This design was run with modified .lib files in place of the original ASAP7 PDK's. Gate delays, capacitances and power were changed (see the excerpt below), so these are not the results of the original ASAP7. The PDK's .lef, .gds and wire RC files are unchanged.

==> src/rtl/hilo_unit_if.sv <==
// Operand/result bundle between the pipeline and the HI/LO unit.
// The master presents ops and operands; the slave returns HI/LO and divide status.
interface hilo_unit_if;
    logic        op_valid;
    logic [2:0]  op;
    logic [31:0] alu_r;
    logic [31:0] alu_r2;
    logic [31:0] rs_val;
    logic [31:0] rt_val;
    logic [31:0] hi;
    logic [31:0] lo;
    logic        busy;
    logic        done;
    logic        div_by_zero;

    modport master (
        output op_valid, op, alu_r, alu_r2, rs_val, rt_val,
        input  hi, lo, busy, done, div_by_zero
    );

    modport slave (
        input  op_valid, op, alu_r, alu_r2, rs_val, rt_val,
        output hi, lo, busy, done, div_by_zero
    );
endinterface

==> src/rtl/hilo_unit.sv <==
// HI/LO register unit: MULTU capture, MTHI/MTLO, and a 32-step restoring divider
// for DIV/DIVU that stalls the pipeline through busy while it iterates.
module hilo_unit (
    input logic        clk,
    input logic        rst_n,
    hilo_unit_if.slave bus
);

    typedef enum logic [1:0] {
        StIdle = 2'd0,
        StIter = 2'd1,
        StFix  = 2'd2
    } state_e;

    state_e      state;
    logic [5:0]  cnt;
    logic [31:0] rem;
    logic [31:0] quo;
    logic [31:0] dvsr;
    logic        q_neg;
    logic        r_neg;
    logic [31:0] hi_q;
    logic [31:0] lo_q;
    logic        busy_q;
    logic        done_q;
    logic        dbz_q;

    logic        accept;
    logic        is_signed;
    logic [31:0] rs_mag;
    logic [31:0] rt_mag;
    logic [32:0] rem_sh;
    logic [31:0] rem_nxt;
    logic [31:0] quo_nxt;

    always_comb begin
        accept    = bus.op_valid && !busy_q;
        is_signed = (bus.op == 3'd2);
        // Magnitudes are taken as 32-bit unsigned, so |0x80000000| stays 0x80000000.
        rs_mag    = (is_signed && bus.rs_val[31]) ? -bus.rs_val : bus.rs_val;
        rt_mag    = (is_signed && bus.rt_val[31]) ? -bus.rt_val : bus.rt_val;
        rem_sh    = {rem, quo[31]};
        rem_nxt   = rem_sh[31:0];
        quo_nxt   = {quo[30:0], 1'b0};
        if (rem_sh >= {1'b0, dvsr}) begin
            rem_nxt = rem_sh[31:0] - dvsr;
            quo_nxt = {quo[30:0], 1'b1};
        end
    end

    always_ff @(posedge clk or negedge rst_n) begin
        if (!rst_n) begin
            state  <= StIdle;
            cnt    <= 6'd0;
            rem    <= 32'd0;
            quo    <= 32'd0;
            dvsr   <= 32'd0;
            q_neg  <= 1'b0;
            r_neg  <= 1'b0;
            hi_q   <= 32'd0;
            lo_q   <= 32'd0;
            busy_q <= 1'b0;
            done_q <= 1'b0;
            dbz_q  <= 1'b0;
        end else begin
            done_q <= 1'b0;
            dbz_q  <= 1'b0;
            case (state)
                StIdle: begin
                    if (accept) begin
                        case (bus.op)
                            3'd1: begin
                                lo_q <= bus.alu_r;
                                hi_q <= bus.alu_r2;
                            end
                            3'd2, 3'd3: begin
                                if (bus.rt_val == 32'd0) begin
                                    lo_q   <= 32'hFFFF_FFFF;
                                    hi_q   <= bus.rs_val;
                                    done_q <= 1'b1;
                                    dbz_q  <= 1'b1;
                                end else begin
                                    dvsr   <= rt_mag;
                                    quo    <= rs_mag;
                                    rem    <= 32'd0;
                                    cnt    <= 6'd0;
                                    q_neg  <= is_signed && (bus.rs_val[31] ^ bus.rt_val[31]);
                                    r_neg  <= is_signed && bus.rs_val[31];
                                    busy_q <= 1'b1;
                                    state  <= StIter;
                                end
                            end
                            3'd4: hi_q <= bus.rs_val;
                            3'd5: lo_q <= bus.rs_val;
                            default: ;
                        endcase
                    end
                end
                StIter: begin
                    rem <= rem_nxt;
                    quo <= quo_nxt;
                    cnt <= cnt + 6'd1;
                    if (cnt == 6'd31) begin
                        state <= StFix;
                    end
                end
                StFix: begin
                    lo_q   <= q_neg ? -quo : quo;
                    hi_q   <= r_neg ? -rem : rem;
                    done_q <= 1'b1;
                    busy_q <= 1'b0;
                    state  <= StIdle;
                end
                default: state <= StIdle;
            endcase
        end
    end

    assign bus.hi          = hi_q;
    assign bus.lo          = lo_q;
    assign bus.busy        = busy_q;
    assign bus.done        = done_q;
    assign bus.div_by_zero = dbz_q;

endmodule

==> src/flat_wrapper.sv <==
// flat-port wrapper written by rule: the top's interface ports become plain ports
module hilo_unit_flat 
  (clk, rst_n, bus_op_valid, bus_op, bus_alu_r, bus_alu_r2, bus_rs_val, bus_rt_val, bus_hi, bus_lo, bus_busy, bus_done, bus_div_by_zero);
  hilo_unit_if bus_i ();
  input logic clk;
  input logic rst_n;
  input wire logic [$bits(bus_i.op_valid)-1:0] bus_op_valid;
  input wire logic [$bits(bus_i.op)-1:0] bus_op;
  input wire logic [$bits(bus_i.alu_r)-1:0] bus_alu_r;
  input wire logic [$bits(bus_i.alu_r2)-1:0] bus_alu_r2;
  input wire logic [$bits(bus_i.rs_val)-1:0] bus_rs_val;
  input wire logic [$bits(bus_i.rt_val)-1:0] bus_rt_val;
  output wire logic [$bits(bus_i.hi)-1:0] bus_hi;
  output wire logic [$bits(bus_i.lo)-1:0] bus_lo;
  output wire logic [$bits(bus_i.busy)-1:0] bus_busy;
  output wire logic [$bits(bus_i.done)-1:0] bus_done;
  output wire logic [$bits(bus_i.div_by_zero)-1:0] bus_div_by_zero;
  assign bus_i.op_valid = bus_op_valid;
  assign bus_i.op = bus_op;
  assign bus_i.alu_r = bus_alu_r;
  assign bus_i.alu_r2 = bus_alu_r2;
  assign bus_i.rs_val = bus_rs_val;
  assign bus_i.rt_val = bus_rt_val;
  assign bus_hi = bus_i.hi;
  assign bus_lo = bus_i.lo;
  assign bus_busy = bus_i.busy;
  assign bus_done = bus_i.done;
  assign bus_div_by_zero = bus_i.div_by_zero;
  hilo_unit u_core (.clk(clk), .rst_n(rst_n), .bus(bus_i));
endmodule
==> config.mk <==
export PLATFORM = asap7
export DESIGN_NAME = hilo_unit_flat
export DESIGN_NICKNAME = d
export VERILOG_FILES = /design/src/rtl/hilo_unit_if.sv /design/src/rtl/hilo_unit.sv /design/src/flat_wrapper.sv
export SDC_FILE = /design/constraint.sdc
export NUM_CORES = 1
export LEC_CHECK = 0
export ABC_AREA = 0
export BUFFER_PORTS_ARGS = -buffer_cell BUFx3_ASAP7_75t_R
export CORE_MARGIN = 1.5
export CORE_UTILIZATION = 35
export CORNER = WC
export DETAILED_ROUTE_END_ITERATION = 8
export PLACE_DENSITY = 0.54
export SLEW_MARGIN = 15
export SYNTH_ARGS = -nofsm -noshare
export SYNTH_HDL_FRONTEND = slang
export SYNTH_SLANG_ARGS = --single-unit
export WC_NLDM_LIB_FILES = /design/modified/asap7sc7p5t_AO_RVT_SS_nldm_211120.lib /design/modified/asap7sc7p5t_INVBUF_RVT_SS_nldm_220122.lib /design/modified/asap7sc7p5t_OA_RVT_SS_nldm_211120.lib /design/modified/asap7sc7p5t_SIMPLE_RVT_SS_nldm_211120.lib /design/modified/asap7sc7p5t_SEQ_RVT_SS_nldm_220123.lib
==> constraint.sdc <==
# times in ps, capacitances in fF
create_clock -name clk -period 2620 [get_ports clk]
set_clock_uncertainty 20 [all_clocks]
set_input_delay 524 -clock clk [delete_from_list [all_inputs] [get_ports clk]]
set_output_delay 524 -clock clk [all_outputs]
set_load 3 [all_outputs]
==> asap7_excerpts/config.mk <==
# Some lines of asap7/config.mk
# A value set with ?= is a default, which the design's own settings replace.
export DONT_USE_CELLS          = *x1p*_ASAP7* *xp*_ASAP7*
export DONT_USE_CELLS          += SDF* ICG*
export IO_PLACER_H             ?= M4
export IO_PLACER_V             ?= M5
export PLACE_DENSITY ?= 0.60
export MIN_ROUTING_LAYER       ?= M2
export MIN_CLK_ROUTING_LAYER   ?= M4
export MAX_ROUTING_LAYER       ?= M7
==> asap7_excerpts/tech.lef <==
# Some lines of asap7/lef/asap7_tech_1x_201209.lef
LAYER M2
  TYPE ROUTING ;
  DIRECTION HORIZONTAL ;
  WIDTH 0.018 ;
  PITCH 0.045 0.036 ;
END M2
LAYER M3
  TYPE ROUTING ;
  DIRECTION VERTICAL ;
  PITCH 0.036 ;
  WIDTH 0.018 ;
END M3
LAYER M4
  TYPE ROUTING ;
  DIRECTION HORIZONTAL ;
  PITCH 0.048 ;
  WIDTH 0.024 ;
END M4
LAYER M5
  TYPE ROUTING ;
  DIRECTION VERTICAL ;
  PITCH 0.048 ;
  WIDTH 0.024 ;
END M5
LAYER M6
  TYPE ROUTING ;
  DIRECTION HORIZONTAL ;
  PITCH 0.064 ;
  WIDTH 0.032 ;
END M6
LAYER M7
  TYPE ROUTING ;
  DIRECTION VERTICAL ;
  PITCH 0.064 ;
  WIDTH 0.032 ;
  TYPE ROUTING ;
  DIRECTION VERTICAL ;
END M7
# Some lines of asap7/lef/asap7sc7p5t_28_R_1x_220121a.lef
SITE asap7sc7p5t
  CLASS CORE ;
  SIZE 0.054 BY 0.270 ;
END asap7sc7p5t
==> asap7_excerpts/setRC.tcl <==
# Some lines of asap7/setRC.tcl
# kohm/um and fF/um, for estimates until the routed wires are extracted.
set_layer_rc -layer M2 -resistance 4.62311E-02 -capacitance 1.84542E-01
set_layer_rc -layer M3 -resistance 3.63251E-02 -capacitance 1.53955E-01
set_layer_rc -layer M4 -resistance 2.03083E-02 -capacitance 1.89434E-01
set_layer_rc -layer M5 -resistance 1.93005E-02 -capacitance 1.71593E-01
set_layer_rc -layer M6 -resistance 1.18619E-02 -capacitance 1.76146E-01
set_layer_rc -layer M7 -resistance 1.25311E-02 -capacitance 1.47030E-01
set_wire_rc -signal -resistance 3.23151E-02 -capacitance 1.73323E-01
set_wire_rc -clock -resistance 5.13971E-02 -capacitance 1.44549E-01
==> asap7_excerpts/modified/cells.lib <==
/* Modified .lib (not the original ASAP7 values) */
/* Excerpt of the modified library that the flow read. Cells: for some kinds of gate, the type with
   the most instances after synthesis (run 1). It also covers part of the worst setup path after
   synthesis (run 1). Delay tables are given for some arcs of that path, cut to the rows and columns
   near its slews and loads. Further tables are examples, with their first few index points only.
   Units and nominal conditions, the same in each file, are given once. Everything else is left out.
   */
/* /design/modified/asap7sc7p5t_AO_RVT_SS_nldm_211120.lib (modified) */
library (asap7sc7p5t_AO_RVT_SS_nldm_211120) {
  delay_model : table_lookup;
  capacitive_load_unit (1,ff);
  leakage_power_unit : "1pW";
  time_unit : "1ps";
  voltage_unit : "1V";
  input_threshold_pct_fall : 50;
  input_threshold_pct_rise : 50;
  nom_voltage : 0.63;
  output_threshold_pct_fall : 50;
  output_threshold_pct_rise : 50;
  slew_lower_threshold_pct_fall : 10;
  slew_lower_threshold_pct_rise : 10;
  slew_upper_threshold_pct_fall : 90;
  slew_upper_threshold_pct_rise : 90;
  lu_table_template (delay_template_7x7_x1) {
    variable_1 : input_net_transition;
    variable_2 : total_output_net_capacitance;
  }
  power_lut_template (power_template_7x7_x1) {
    variable_1 : input_transition_time;
    variable_2 : total_output_net_capacitance;
  }
  cell (AO21x1_ASAP7_75t_R) {
    area : 0.08748;
    leakage_power () {
      value : 1148.81;
    }
    pin (Y) {
      direction : output;
      function : "(A1 * A2) + (B)";
      timing () {
        related_pin : "A1";
        timing_sense : positive_unate;
        timing_type : combinational;
        cell_rise (delay_template_7x7_x1) {
          index_1 ("5, 10");
          index_2 ("0.72, 1.44, 2.88");
          values ( \
            "27.7194, 33.6178, 44.4852", \
            "29.1378, 35.0398, 45.9056" \
          );
        }
      }
      internal_power () {
        related_pin : "B";
        when : "(!A1 * !A2)";
        rise_power (power_template_7x7_x1) {
          index_1 ("5, 10");
          index_2 ("0.72, 1.44, 2.88");
          values ( \
            "0.0751363, 0.0776012, 0.0794849", \
            "0.0729599, 0.0755201, 0.0775818" \
          );
        }
      }
    }
    pin (A1) {
      direction : input;
      capacitance : 0.560812;
      rise_capacitance : 0.560812;
      fall_capacitance : 0.552695;
    }
    pin (A2) {
      direction : input;
      capacitance : 0.575795;
      rise_capacitance : 0.575535;
      fall_capacitance : 0.575795;
    }
    pin (B) {
      direction : input;
      capacitance : 0.576764;
      rise_capacitance : 0.572622;
      fall_capacitance : 0.576764;
    }
  }
}
/* /design/modified/asap7sc7p5t_INVBUF_RVT_SS_nldm_220122.lib (modified) */
library (asap7sc7p5t_INVBUF_RVT_SS_nldm_211120) {
  lu_table_template (delay_template_7x7_x1) {
    variable_1 : input_net_transition;
    variable_2 : total_output_net_capacitance;
  }
  cell (BUFx2_ASAP7_75t_R) {
    area : 0.0729;
    leakage_power () {
      value : 2036.77;
    }
    pin (Y) {
      direction : output;
      function : "A";
      timing () {
        related_pin : "A";
        timing_sense : positive_unate;
        timing_type : combinational;
        cell_rise (delay_template_7x7_x1) {
          index_1 ("20, 40, 80");
          index_2 ("2.88, 5.76, 11.52, 23.04");
          values ( \
            "34.467, 43.9431, 62.2594, 98.5204", \
            "41.156, 50.6409, 68.875, 105.145", \
            "51.2898, 60.899, 79.2616, 115.413" \
          );
        }
      }
    }
    pin (A) {
      direction : input;
      capacitance : 0.693905;
      rise_capacitance : 0.693905;
      fall_capacitance : 0.693734;
    }
  }
  cell (INVx1_ASAP7_75t_R) {
    area : 0.04374;
    leakage_power () {
      value : 537.44;
    }
    pin (Y) {
      direction : output;
      function : "!A";
      timing () {
        related_pin : "A";
        timing_sense : negative_unate;
        timing_type : combinational;
        cell_rise (delay_template_7x7_x1) {
          index_1 ("5, 10, 20");
          index_2 ("0.72, 1.44");
          values ( \
            "11.3271, 16.6706", \
            "13.3443, 18.7246", \
            "17.3394, 22.8328" \
          );
        }
      }
    }
    pin (A) {
      direction : input;
      capacitance : 0.584554;
      rise_capacitance : 0.584554;
      fall_capacitance : 0.583893;
    }
  }
}
/* /design/modified/asap7sc7p5t_OA_RVT_SS_nldm_211120.lib (modified) */
library (asap7sc7p5t_OA_RVT_SS_nldm_211120) {
  lu_table_template (delay_template_7x7_x1) {
    variable_1 : input_net_transition;
    variable_2 : total_output_net_capacitance;
  }
  cell (OA211x2_ASAP7_75t_R) {
    area : 0.11664;
    leakage_power () {
      value : 1481.52;
    }
    pin (Y) {
      direction : output;
      function : "(A1 * B * C) + (A2 * B * C)";
    }
    pin (A1) {
      direction : input;
      capacitance : 0.511345;
      rise_capacitance : 0.508561;
      fall_capacitance : 0.511345;
    }
    pin (A2) {
      direction : input;
      capacitance : 0.543985;
      rise_capacitance : 0.543985;
      fall_capacitance : 0.543477;
    }
    pin (B) {
      direction : input;
      capacitance : 0.412384;
      rise_capacitance : 0.412384;
      fall_capacitance : 0.406727;
    }
    pin (C) {
      direction : input;
      capacitance : 0.423926;
      rise_capacitance : 0.423926;
      fall_capacitance : 0.416144;
    }
  }
  cell (OA21x2_ASAP7_75t_R) {
    area : 0.10206;
    pin (Y) {
      direction : output;
      function : "(A1 * B) + (A2 * B)";
      timing () {
        related_pin : "A2";
        timing_sense : positive_unate;
        timing_type : combinational;
        cell_fall (delay_template_7x7_x1) {
          index_1 ("5, 10, 20, 40");
          index_2 ("1.44, 2.88, 5.76");
          values ( \
            "48.7146, 55.801, 67.4163", \
            "50.2654, 57.3596, 69.0029", \
            "53.9312, 61.0322, 72.6671", \
            "62.2419, 69.3072, 80.6208" \
          );
        }
      }
    }
    pin (A1) {
      direction : input;
      capacitance : 0.579696;
      rise_capacitance : 0.574414;
      fall_capacitance : 0.579696;
    }
    pin (A2) {
      direction : input;
      capacitance : 0.613504;
      rise_capacitance : 0.613504;
      fall_capacitance : 0.612624;
    }
    pin (B) {
      direction : input;
      capacitance : 0.600717;
      rise_capacitance : 0.600717;
      fall_capacitance : 0.593868;
    }
  }
}
/* /design/modified/asap7sc7p5t_SIMPLE_RVT_SS_nldm_211120.lib (modified) */
library (asap7sc7p5t_SIMPLE_RVT_SS_nldm_211120) {
  lu_table_template (delay_template_7x7_x1) {
    variable_1 : input_net_transition;
    variable_2 : total_output_net_capacitance;
  }
  power_lut_template (power_template_7x7_x1) {
    variable_1 : input_transition_time;
    variable_2 : total_output_net_capacitance;
  }
  cell (AND2x2_ASAP7_75t_R) {
    area : 0.08748;
    leakage_power () {
      value : 1196.98;
    }
    pin (Y) {
      direction : output;
      function : "(A * B)";
      timing () {
        related_pin : "A";
        timing_sense : positive_unate;
        timing_type : combinational;
        cell_fall (delay_template_7x7_x1) {
          index_1 ("40, 80, 160");
          index_2 ("1.44, 2.88");
          values ( \
            "40.6189, 45.1634", \
            "52.2626, 57.0324", \
            "67.9207, 73.1566" \
          );
        }
      }
    }
    pin (A) {
      direction : input;
      capacitance : 0.581745;
      rise_capacitance : 0.581745;
      fall_capacitance : 0.5683;
    }
    pin (B) {
      direction : input;
      capacitance : 0.637504;
      rise_capacitance : 0.636854;
      fall_capacitance : 0.637504;
    }
  }
  cell (MAJx2_ASAP7_75t_R) {
    area : 0.13122;
    leakage_power () {
      value : 1829.64;
    }
    pin (Y) {
      direction : output;
      function : "(A * B) + (A * C) + (B * C)";
      timing () {
        related_pin : "A";
        timing_sense : positive_unate;
        timing_type : combinational;
        cell_rise (delay_template_7x7_x1) {
          index_1 ("5, 10, 20");
          index_2 ("1.44, 2.88, 5.76");
          values ( \
            "23.7825, 28.1996, 35.8488", \
            "24.9265, 29.3314, 36.9899", \
            "27.3244, 31.7195, 39.3635" \
          );
        }
      }
    }
    pin (A) {
      direction : input;
      capacitance : 0.667056;
      rise_capacitance : 0.666713;
      fall_capacitance : 0.667056;
    }
    pin (B) {
      direction : input;
      capacitance : 1.25548;
      rise_capacitance : 1.2454;
      fall_capacitance : 1.25548;
    }
    pin (C) {
      direction : input;
      capacitance : 1.05915;
      rise_capacitance : 1.05915;
      fall_capacitance : 1.0571;
    }
  }
  cell (NAND2x1_ASAP7_75t_R) {
    area : 0.08748;
    leakage_power () {
      value : 724.129;
    }
    pin (Y) {
      direction : output;
      function : "(!A) + (!B)";
    }
    pin (A) {
      direction : input;
      capacitance : 1.14687;
      rise_capacitance : 1.14687;
      fall_capacitance : 1.1066;
    }
    pin (B) {
      direction : input;
      capacitance : 1.14631;
      rise_capacitance : 1.1462;
      fall_capacitance : 1.14631;
    }
  }
  cell (NAND2x2_ASAP7_75t_R) {
    area : 0.1458;
    pin (Y) {
      direction : output;
      function : "(!A) + (!B)";
      timing () {
        related_pin : "A";
        timing_sense : negative_unate;
        timing_type : combinational;
        cell_rise (delay_template_7x7_x1) {
          index_1 ("40, 80");
          index_2 ("5.76, 11.52, 23.04");
          values ( \
            "42.4567, 61.2556, 98.4758", \
            "56.6915, 76.2395, 113.823" \
          );
        }
      }
    }
    pin (A) {
      direction : input;
      capacitance : 2.22111;
      rise_capacitance : 2.22111;
      fall_capacitance : 2.14561;
    }
    pin (B) {
      direction : input;
      capacitance : 2.36958;
      rise_capacitance : 2.36958;
      fall_capacitance : 2.36671;
    }
  }
  cell (NOR2x1_ASAP7_75t_R) {
    area : 0.08748;
    leakage_power () {
      value : 770.942;
    }
    pin (Y) {
      direction : output;
      function : "(!A * !B)";
      timing () {
        related_pin : "A";
        timing_sense : negative_unate;
        timing_type : combinational;
        cell_rise (delay_template_7x7_x1) {
          index_1 ("5, 10");
          index_2 ("0.72, 1.44, 2.88");
          values ( \
            "13.9447, 18.5948, 27.7935", \
            "15.5768, 20.2614, 29.4979" \
          );
        }
      }
    }
    pin (A) {
      direction : input;
      capacitance : 1.33509;
      rise_capacitance : 1.29659;
      fall_capacitance : 1.33509;
    }
    pin (B) {
      direction : input;
      capacitance : 1.35703;
      rise_capacitance : 1.35703;
      fall_capacitance : 1.35458;
    }
  }
  cell (OR3x1_ASAP7_75t_R) {
    area : 0.08748;
    leakage_power () {
      value : 1177.71;
    }
    pin (Y) {
      direction : output;
      function : "(A) + (B) + (C)";
    }
    pin (A) {
      direction : input;
      capacitance : 0.680982;
      rise_capacitance : 0.680982;
      fall_capacitance : 0.680064;
    }
    pin (B) {
      direction : input;
      capacitance : 0.63352;
      rise_capacitance : 0.625343;
      fall_capacitance : 0.63352;
    }
    pin (C) {
      direction : input;
      capacitance : 0.634166;
      rise_capacitance : 0.623088;
      fall_capacitance : 0.634166;
    }
  }
  cell (OR5x2_ASAP7_75t_R) {
    area : 0.13122;
    pin (Y) {
      direction : output;
      function : "(A) + (B) + (C) + (D) + (E)";
      timing () {
        related_pin : "E";
        timing_sense : positive_unate;
        timing_type : combinational;
        cell_fall (delay_template_7x7_x1) {
          index_1 ("5, 10, 20");
          index_2 ("2.88, 5.76");
          values ( \
            "126.945, 143.842", \
            "128.632, 145.507", \
            "131.231, 148.153" \
          );
        }
      }
    }
    pin (A) {
      direction : input;
      capacitance : 0.598149;
      rise_capacitance : 0.598149;
      fall_capacitance : 0.589448;
    }
    pin (B) {
      direction : input;
      capacitance : 0.535771;
      rise_capacitance : 0.531342;
      fall_capacitance : 0.535771;
    }
    pin (C) {
      direction : input;
      capacitance : 0.533722;
      rise_capacitance : 0.526795;
      fall_capacitance : 0.533722;
    }
    pin (D) {
      direction : input;
      capacitance : 0.536629;
      rise_capacitance : 0.527316;
      fall_capacitance : 0.536629;
    }
    pin (E) {
      direction : input;
      capacitance : 0.583446;
      rise_capacitance : 0.571192;
      fall_capacitance : 0.583446;
    }
  }
  cell (TIEHIx1_ASAP7_75t_R) {
    area : 0.04374;
    leakage_power () {
      value : 1.01567;
    }
    pin (H) {
      direction : output;
      function : "1";
    }
  }
  cell (XNOR2x2_ASAP7_75t_R) {
    area : 0.16038;
    leakage_power () {
      value : 1902.38;
    }
    pin (Y) {
      direction : output;
      function : "(A * B) + (!A * !B)";
      timing () {
        related_pin : "A";
        timing_sense : positive_unate;
        timing_type : combinational;
        when : "B";
        cell_rise (delay_template_7x7_x1) {
          index_1 ("5, 10, 20");
          index_2 ("1.44, 2.88");
          values ( \
            "28.0365, 33.2107", \
            "29.2001, 34.376", \
            "31.4933, 36.6598" \
          );
        }
      }
      internal_power () {
        related_pin : "B";
        when : "!A";
        rise_power (power_template_7x7_x1) {
          index_1 ("5, 10");
          index_2 ("1.44, 2.88, 5.76");
          values ( \
            "0.375747, 0.381107, 0.386297", \
            "0.372308, 0.377556, 0.382766" \
          );
        }
      }
    }
    pin (A) {
      direction : input;
      capacitance : 1.34426;
      rise_capacitance : 1.34305;
      fall_capacitance : 1.34426;
    }
    pin (B) {
      direction : input;
      capacitance : 1.2796;
      rise_capacitance : 1.2796;
      fall_capacitance : 1.15274;
    }
  }
}
/* /design/modified/asap7sc7p5t_SEQ_RVT_SS_nldm_220123.lib (modified) */
library (asap7sc7p5t_SEQ_RVT_SS_nldm_220123) {
  lu_table_template (delay_template_7x7) {
    variable_1 : input_net_transition;
    variable_2 : total_output_net_capacitance;
  }
  power_lut_template (passive_power_template_7x1) {
    variable_1 : input_transition_time;
  }
  cell (DFFASRHQNx1_ASAP7_75t_R) {
    area : 0.37908;
    leakage_power () {
      value : 2522.77;
    }
    pin (QN) {
      direction : output;
      function : "IQN";
      timing () {
        related_pin : "CLK";
        timing_sense : non_unate;
        timing_type : rising_edge;
        cell_rise (delay_template_7x7) {
          index_1 ("5, 10, 20");
          index_2 ("0.72, 1.44");
          values ( \
            "104.821, 116.123", \
            "107.382, 118.704", \
            "112.55, 123.883" \
          );
        }
      }
    }
    pin (CLK) {
      direction : input;
      capacitance : 0.507759;
      rise_capacitance : 0.507759;
      fall_capacitance : 0.507073;
      internal_power () {
        when : "(!D * !RESETN * !SETN * !QN)";
        rise_power (passive_power_template_7x1) {
          index_1 ("5, 10, 20");
          values ( \
            "0.275948, 0.273905, 0.270668" \
          );
        }
      }
    }
    pin (D) {
      direction : input;
      capacitance : 0.617539;
      rise_capacitance : 0.617539;
      fall_capacitance : 0.610381;
    }
    pin (RESETN) {
      direction : input;
      capacitance : 0.823709;
      rise_capacitance : 0.823709;
      fall_capacitance : 0.820247;
    }
    pin (SETN) {
      direction : input;
      capacitance : 1.2009;
      rise_capacitance : 1.2009;
      fall_capacitance : 1.2003;
    }
    ff (IQN,IQNN) {
      clear : "!SETN";
      clocked_on : "CLK";
      next_state : "!D";
      preset : "!RESETN";
    }
  }
}
Results with the modified .lib:
# ---- Word level (Yosys, flattened, before mapping)
# Cells that the tools add are included.
dict set report word_totals {
  reg_bits 173
  latch_bits 0
  mem_bits_rw 0
  rom_bits 0
  inputBits 134
  out_inout_bits 67
  word_cells 92
  n_memories 0
}
dict set report classes {
  n_addsub 6
  multipliers 0
  n_div 0
  magnitude_cmp 1
  n_eq_ne 15
  shifts 0
  muxes 40
  n_bitwise 2
  n_reduce_logical 16
}
# cell n
set ops {}
lappend ops {{$mux W32} 15}
lappend ops {{$pmux W32 S2} 4}
lappend ops {{$pmux W32 S3} 2}
lappend ops {{$neg A32 Y32} 4}
lappend ops {{$ge A33 B32 Y1} 1}
lappend ops {{$logic_not A32 Y1} 1}
lappend ops {{$sub A32 B32 Y32} 1}
lappend ops {{$reduce_and A4 Y1} 6}
lappend ops {{$mux W6} 3}
lappend ops {{$pmux W6 S2} 1}
lappend ops {{$mux W1} 8}
lappend ops {{$mux W2} 4}
lappend ops {{$ne A4 B4 Y1 const B} 2}
lappend ops {{$add A6 B1 Y6 const B} 1}
lappend ops {{$eq A3 B2 Y1 const B} 2}
lappend ops {{$eq A3 B3 Y1 const B} 2}
lappend ops {{$eq A6 B5 Y1 const B} 1}
lappend ops {{$logic_and A1 B1 Y1} 4}
lappend ops {{$ne A2 B1 Y1 const B} 2}
lappend ops {{$ne A2 B2 Y1 const B} 2}
lappend ops {{$pmux W1 S2} 2}
lappend ops {{$pmux W2 S2} 1}
lappend ops {{$reduce_bool A2 Y1} 2}
lappend ops {{$eq A3 B1 Y1 const B} 1}
lappend ops {{8 further kinds} 8}

# ---- Longest topological paths before layout
# Gate-level depths: netlist (run 1).
dict set report depth {
  ltp_word 7
  depth_mapped 12
  mapped_depth_nobuf 12
}

# ---- Least setup slack after synthesis (run 1)
# OpenSTA, ideal clock, no wires.
dict set report synth_timing {
  kind {input to register}
  start {input bus_rt_val[4]}
  end {register u_core.dvsr[23]}
  setup_time_ps 49.8
  t_arrival_ps 1219.9
  required_ps 2550.2
  setup_slack_ps 1330.3
  cell_stages 9
  n_path_buf 1
  cell_sequence {OR5x2 > OR4x2 > OR3x2 > OR3x1 > AND2x2 > OA21x2 > NAND2x2 > BUFx2 > OA21x2}
}
dict set report synth_via {
  elab_chain_cells 3
  elab_cells_between_ends 5
  cone_classes {add/sub: 1; mux: 1; bitwise: 1; reduce/logical: 2}
}
# item line
set synth_lines {}
lappend synth_lines {{start: declaration} flat_wrapper.sv:12} ;# input wire logic [$bits(bus_i.rt_val)-1:0] bus_rt_val;
lappend synth_lines {{branches (longest 3 deep; another with $neg A32 Y32)} --}
lappend synth_lines {{end signal: assignment} hilo_unit.sv:83} ;# dvsr <= rt_mag;
lappend synth_lines {{end: declaration} hilo_unit.sv:19} ;# logic [31:0] dvsr;
# Parallel ways; which one is timed is not known.
# A chain may end at the register's enable or synchronous reset.

# ---- Worst setup path after layout (run 1)
dict set report layout_timing {
  start {input bus_rt_val[3]}
  end {register u_core.dvsr[24]}
}
# Same word-level chain as after synthesis.

# ---- Use of the excerpt's cells after synthesis (run 1)
# lib_cell n total_area_um2
set synth_cells_by_type {}
lappend synth_cells_by_type {AO21x1 195 17.059}
lappend synth_cells_by_type {DFFASRHQNx1 173 65.581}
lappend synth_cells_by_type {AND2x2 150 13.122}
lappend synth_cells_by_type {INVx1 140 6.124}
lappend synth_cells_by_type {XNOR2x2 130 20.849}
lappend synth_cells_by_type {BUFx2 107 7.800}
lappend synth_cells_by_type {OA211x2 104 12.131}
lappend synth_cells_by_type {NAND2x1 100 8.748}
lappend synth_cells_by_type {OR3x1 91 7.961}
lappend synth_cells_by_type {OA21x2 85 8.675}
lappend synth_cells_by_type {NOR2x1 15 1.312}
lappend synth_cells_by_type {MAJx2 14 1.837}
lappend synth_cells_by_type {NAND2x2 1 0.146}
lappend synth_cells_by_type {OR5x2 1 0.131}
lappend synth_cells_by_type {TIEHIx1 1 0.044}
lappend synth_cells_by_type {{types not in the excerpt (30)} 375 46.102}
lappend synth_cells_by_type {total 1682 217.621}

# ---- Slew, load and delay along the worst setup path after synthesis (run 1)
# OpenSTA, ideal clock, no wires.
dict set report synth_launch {
  kind {input to register}
  port_arrival_ps 524.0
}
# lib_cell pins edge_in_out input_slew_ps fanout load_fF arc_delay_ps t_out_ps
set synth_arcs {}
lappend synth_arcs {OR5x2 E->Y fall->fall 0.0 4 2.98 125.8 649.8}
lappend synth_arcs {OR4x2 C->Y fall->fall 56.3 3 1.85 108.2 758.0}
lappend synth_arcs {OR3x2 B->Y fall->fall 40.6 6 4.05 95.5 853.5}
lappend synth_arcs {OR3x1 C->Y fall->fall 49.0 3 2.17 82.3 935.8}
lappend synth_arcs {AND2x2 A->Y fall->fall 44.7 3 2.25 44.6 980.4}
lappend synth_arcs {OA21x2 A2->Y fall->fall 19.1 6 5.53 71.4 1051.8}
lappend synth_arcs {NAND2x2 A->Y fall->rise 50.4 8 7.92 53.3 1105.1}
lappend synth_arcs {BUFx2 A->Y rise->rise 72.7 10 6.14 60.2 1165.3}
lappend synth_arcs {OA21x2 A1->Y rise->rise 49.0 1 0.62 54.6 1219.9}
dict set report synth_capture {
  t_arrival_ps 1219.9
  required_ps 2550.2
  setup_slack_ps 1330.3
}

Results with the modified .lib:
==> results of run 1 <==
## cells in the mapped netlist (12+ instances only)
cell | instances | area [um2]
AND2x2 | 150 | 13.1
OR4x1 | 12 | 1.22
XOR2x2 | 42 | 6.74
AO21x1 | 195 | 17.1
MAJx2 | 14 | 1.84
OA211x2 | 104 | 12.1
OR2x2 | 25 | 2.19
NOR2x1 | 15 | 1.31
AO221x1 | 29 | 4.23
OAI21x1 | 38 | 4.43
AOI21x1 | 43 | 5.02
AO22x1 | 12 | 1.57
NAND2x1 | 100 | 8.75
AO32x1 | 41 | 4.78
DFFASRHQNx1 | 173 | 65.6
OA21x2 | 85 | 8.68
XNOR2x2 | 130 | 20.8
OR3x1 | 91 | 7.96
AND4x1 | 19 | 1.94
AND3x1 | 56 | 4.90
INVx1 | 140 | 6.12
BUFx2 | 107 | 7.80
## kinds of logic after synthesis
kind of cell,synth area share
compound gates,0.290
buf+inv,0.0660
fa+ha+maj,0.00938
xor+xnor,0.127
flops,0.301
other cells,0.000201
simple gates,0.207
## cell type report
cell class | instances | share of cell area
multi-input cells | 1257 | 0.546
flip-flops and latches | 173 | 0.260
repair buffers | 237 | 0.0862
tie cells | 173 | 0.0300
clock buffers | 23 | 0.0259
inverters | 140 | 0.0244
well taps | 182 | 0.0211
clock inverters | 9 | 0.00619
## worst max path at each step
stage	startpoint	end	cells past startpoint
6_report	bus_rt_val[3]	u_core.dvsr[24]	11
5_1_grt	bus_rt_val[3]	u_core.dvsr[24]	11
4_1_cts	bus_rt_val[3]	u_core.dvsr[23]	11
3_5_place_dp	bus_rt_val[3]	u_core.dvsr[24]	11
3_3_place_gp	bus_rt_val[3]	u_core.dvsr[22]	11
2_1_floorplan	bus_rt_val[4]	u_core.dvsr[23]	9
## power breakdown
group,total (mW),internal [mW],switching [mW]
logic,0.390,0.195,0.193
registers,0.184,0.138,0.0456
clock network,0.0754,0.0427,0.0325
total,0.649,0.376,0.271
## registers in the layout, indices dropped and copies added (netlist names)
signal and flops:
u_core.dvsr 32, u_core.quo 32, u_core.bus.div_by_zero 1, u_core.rem 32
u_core.q_neg 1, u_core.bus.lo 32, u_core.bus.done 1, u_core.state 2
u_core.bus.busy 1, u_core.bus.hi 32, u_core.cnt 6, u_core.r_neg 1
## layer usage
layer  vias up  part of all wire  track usage
M1        6402                 -            -
M4         123             0.076       0.0266
M3         977              0.47        0.183
M6           0                 0            0
M7           -                 0            0
M5           0             0.028       0.0217
M2       10100              0.43        0.237
==> impl_results.md, run 1 <==
- Multi-input gate area: about 140 um2
- Status: finished, final reports clean
- Fill count: about 3,100
- Max-cap check violation count: 0
- Final non-filler cell total: roughly 2,200
- Maximum vdd drop: 0.808 mV
- Vias/cell: 8.00
- Hold crit path type: register to register
- Core Util, Final: 0.412
- Final HPWL DP: roughly 5.0 mm
- CTS Buf Count: 17
- Routed Antenna Nets: 0
- H-tree levels: 4
- Largest net degree at the start of global routing: between 70 and 80
- Gr usage total: 0.0959
- Avg WL per Cell: around 2.9 um
- Pre-Repair DR Iteration Count: 4
- Worst slew pin tran: 255 ps
- Gpl congestion: around 0.58
- Die Y: between 20 and 30 um
- DRT iter0 DRCs: between 400 and 500
- WS Path Type: primary input to register
- CP Data Arrival Time: about 1500 ps
- RSZ-0062 raised after global routing: false
- Via count: around 18,000
- Remaining Overflow, GRT: 0
- Sequential-to-total area share from yosys stat: 0.301
- WL M2: around 2.7 mm
- Min-Delay Endpoint: u_core.bus.hi[24]
- Tmin final: approximately 1500 ps
- Worst hold margin: around 97 ps
- CP max stage delay: 135 ps
- Slowest cell on the critical path: OR5x2
- Final WS setup: roughly 1200 ps
- Hold Crit Start: u_core.bus.hi[24]
- DRC Markers: 0
- Drt total wl: around 6.4 mm
- Final hold violation count: 0
- Leakage: ~2000 nW
- R2R depth: 10
- Post-Layout Inst Area: 252 um2
- Number of antenna diodes: 0
- PwrDens: ~2600 nW/um2
- Post-route setup TNS: 0 ps
- Overall power: approximately 0.65 mW
- Highest-count cells in the layout ignoring fill and taps: BUFx3 (201), AO21x1 (194), DFFASRHQNx1 (173), TIEHIx1 (173), AND2x2 (150)
- Core area: between 600 and 700 um2
- Fin crit share: 0.557
- Vias in the first global route: 15,300
- Reg2reg start: u_core.rem[22]
- Cells on Worst Hold Path: 1
- DR WL M3: ~3.0 mm
- Crit path launch type: primary input
- Ys async rst share: 1.00
- Reg2reg end: u_core.rem[19]
- CP required: roughly 2700 ps
- Root Buffer: BUFx8
- Dpl cell area: 242 um2
- Cells after DPL: about 2,200
- Commonest non-fill, non-tap cell in the layout: BUFx3
- Skew-Pair Late Insertion Delay: between 100 and 150 ps
- Syn. warnings: 1
- Synthesized flop and latch total: approximately 170
- Max Root-Sink Buffers: 2
- Horiz. Die Dim: 27.9 um
- CP top delay family: simple AND/OR/NAND/NOR gates
- Post-CTS setup buffers: 0
- IO Port Bufs: 200
- CTS tree: done
- Post-synthesis to final-layout area growth: 15.8%
- First-pass GRT wire length: roughly 9.3 mm
- M4 WL post-DR: approximately 480 um
- Crit path buf inv count: 3
- Fraction of layout cells with a size suffix above 1: 0.417
- I/O pin count: between 200 and 250
- Most used flip-flop cell after synthesis: DFFASRHQNx1
- Final setup vio count: 0
- CP Max Fanout: 33
- Synth Instances: ~1,700
- Slew margin rel.: 0.202
- # rows: slightly above 90
- Element type at the critical path end: register
- Clk pin slew, worst setup/hold paths: around 21 ps
- Synthesized area per cell: roughly 0.13 um2
- Syn Std Cell Area: between 200 and 250 um2
- Num Clock Sinks: around 170
- Final Max Tran Viols: 0
- Initial core utilization: 0.356
- Pre-CTS WS: 1025 ps
- Worst path cell trace: BUFx3 > OR5x2 > OR4x2 > OR3x2 > OR3x1 > AND2x2 > OA21x2 > BUFx2 > NAND2x2 > BUFx2 > OA21x2
- Register area: ~66 um2
- Synth cell types: 45
- Die area: about 780 um2
- CTS resizes: 0
- R2r setup slk: around 1500 ps
- Cts hold-fix bufs: 0
- Maximum operating frequency: between 600 and 700 MHz
- Final nets: ~2,100
Power figures use the tool's default switching activity.
==> inputs of run 2 (changes only) <==
==> constraint.sdc (replaced) <==
# times in ps, capacitances in fF
create_clock -name clk -period 1348 [get_ports clk]
set_clock_uncertainty 20 [all_clocks]
set_input_delay 269.6 -clock clk [delete_from_list [all_inputs] [get_ports clk]]
set_output_delay 269.6 -clock clk [all_outputs]
set_load 3 [all_outputs]
Results with the modified .lib:
==> run 2 against run 1 <==
Largest cell class unchanged; global-route usage rose by 0.11 points; register-to-register slack lost 1100 ps; core utilization decreased by 0.15 points; non-clock buffer count stayed put; setup slack lost 910 ps; final cell count hardly changed; cell area down 0.36%; via count grew 0.53%.
==> impl_results.md, run 2 (synthesis results as in run 1) <==
- Status: finished, final reports clean
- Num Clock Sinks: 173 (unchanged)
- Commonest non-fill, non-tap cell in the layout: BUFx3
- CTS Buf Count: 17 (unchanged)
- Max-cap check violation count: 0 (unchanged)
- RSZ-0062 raised after global routing: false
- Worst slew pin tran: 252 ps (-3.16 ps)
- Final setup vio count: 0 (unchanged)
- Cells after DPL: 2,156 (unchanged)
- Gr usage total: 0.0970 (+0.00106)
- Worst hold margin: 97.9 ps (+1.10 ps)
- Final non-filler cell total: 2,193 (-0.046%)
- I/O pin count: 201 (unchanged)
- Routed Antenna Nets: 0 (unchanged)
- Gpl congestion: 0.576 (+0.10%)
- Vias/cell: 8.05 (+0.58%)
- Final hold violation count: 0 (unchanged)
- Fraction of layout cells with a size suffix above 1: 0.416 (-0.00128)
- Post-route setup TNS: 0 ps (unchanged)
- H-tree levels: 4 (unchanged)
- Maximum operating frequency: around 900 MHz
- Avg WL per Cell: 2.94 um (+1.1%)
- Hold crit path type: register to register
- Clk pin slew, worst setup/hold paths: 22 ps (about the same)
- CP required: 1405 ps (-1270 ps)
- Drt total wl: 6.44 mm (+1.0%)
- Highest-count cells in the layout ignoring fill and taps: BUFx3 (208), AO21x1 (194), DFFASRHQNx1 (173), TIEHIx1 (173), AND2x2 (150)
- Fill count: 3,195 (+1.9%)
- Multi-input gate area: 138 um2 (unchanged)
- Cts hold-fix bufs: 0 (unchanged)
- PwrDens: 5050 nW/um2 (+96%)
- Die Y: 27.9 um (unchanged)
- Register area: 65.6 um2 (unchanged)
- Tmin final: roughly 1100 ps
- Via count: 17,700 (+0.53%)
- Final WS setup: 245 ps (-915 ps)
- R2r setup slk: 347 ps (-1107 ps)
- DRT iter0 DRCs: 502 (+13%)
- CP Data Arrival Time: 1160 ps (-355 ps)
- Vias in the first global route: 15,500 (+1.2%)
- Dpl cell area: 242 um2 (about the same)
- Skew-Pair Late Insertion Delay: 136 ps (about the same)
- Crit path launch type: primary input
- Slew margin rel.: 0.212 (+0.00987)
- Overall power: 1.27 mW (+95%)
- CTS tree: done
- DRC Markers: 0 (unchanged)
- Max Root-Sink Buffers: 2 (unchanged)
- CP Max Fanout: 30 (-9.1%)
- Leakage: 1950 nW (-0.14%)
- First-pass GRT wire length: 9.42 mm (+0.85%)
- Pre-CTS WS: 128 ps (-897 ps)
- Die area: 780 um2 (unchanged)
- Post-synthesis to final-layout area growth: 15.4%
- Largest net degree at the start of global routing: 70 (-10%)
- # rows: 91 (unchanged)
- Remaining Overflow, GRT: 0 (unchanged)
- Post-Layout Inst Area: 251 um2 (-0.36%)
- IO Port Bufs: 200 (unchanged)
- CTS resizes: 0 (unchanged)
- Element type at the critical path end: register
- Pre-Repair DR Iteration Count: 4 (unchanged)
- Final Max Tran Viols: 0 (unchanged)
- Core area: 612 um2 (unchanged)
- Final nets: 2,134 (unchanged)
- Maximum vdd drop: 1.54 mV (+91%)
- Root Buffer: BUFx8
- Number of antenna diodes: 0 (unchanged)
- Post-CTS setup buffers: 0 (unchanged)
- Fin crit share: 0.818
- Initial core utilization: 0.356 (unchanged)
- Final HPWL DP: 5.01 mm (+0.71%)
- Horiz. Die Dim: 27.9 um (unchanged)
- WS Path Type: primary input to register
- Core Util, Final: 0.411 (-0.00150)
-- run 2: changes by cell type in the layout (fill, tap and decap cells not counted), sizes merged --
| cell | change |
|---|---|
| BUF | +2 |
| CKINVDC | -2 |
| INV | -1 |
-- run 2: worst paths after layout --
| kind | from | end | cells after the start |
|---|---|---|---|
| max reg2reg | u_core.rem[22] | u_core.rem[24] | 10 |
| min reg2reg | u_core.bus.hi[25] | u_core.bus.hi[25] | 1 |
| max | bus_rt_val[3] | u_core.dvsr[24] | 10 |
| min | u_core.bus.hi[25] | u_core.bus.hi[25] | 1 |
| max in group asynchronous | rst_n | u_core.rem[22] | 2 |
| min in group asynchronous | rst_n | u_core.bus.lo[6] | 1 |
-- run 2: report_power, final --
part	internal [mW]	switching (mW)
clock network	0.0928	0.0609
registers	0.268	0.0908
logic	0.380	0.374
total	0.741	0.526
-- run 2: worst max-delay path, stage by stage --
cell and delay [ps]:
BUFx3 28, OR5x2 136, OR4x2 113, OR3x2 105
OR3x1 103, AND2x2 57, OA21x2 101, NAND2x2 64
BUFx5 76, OA21x2 77
-- run 2: routing by layer --
| layer | up-vias | part of all wire | GRT usage | routed length (um) |
|---|---|---|---|---|
| M6 | 0 | 0 | 0 | 0 |
| M2 | 10100 | 0.41 | 0.233 | 2660 |
| M5 | 0 | 0.036 | 0.0275 | 233 |
| M4 | 150 | 0.087 | 0.0287 | 562 |
| M3 | 1045 | 0.46 | 0.185 | 2990 |
| M1 | 6401 | - | - | - |
| M7 | - | 0 | 0 | 0 |
-- run 2: layout make-up --
| type | count | share of cell area |
|---|---|---|
| inverter | 140 | 0.0245 |
| multi-input combinational | 1257 | 0.548 |
| clock inverter | 6 | 0.00267 |
| timing repair buffer | 237 | 0.0829 |
| sequential | 173 | 0.261 |
| tie | 173 | 0.0301 |
| tap | 182 | 0.0211 |
| clock buffer | 25 | 0.0295 |
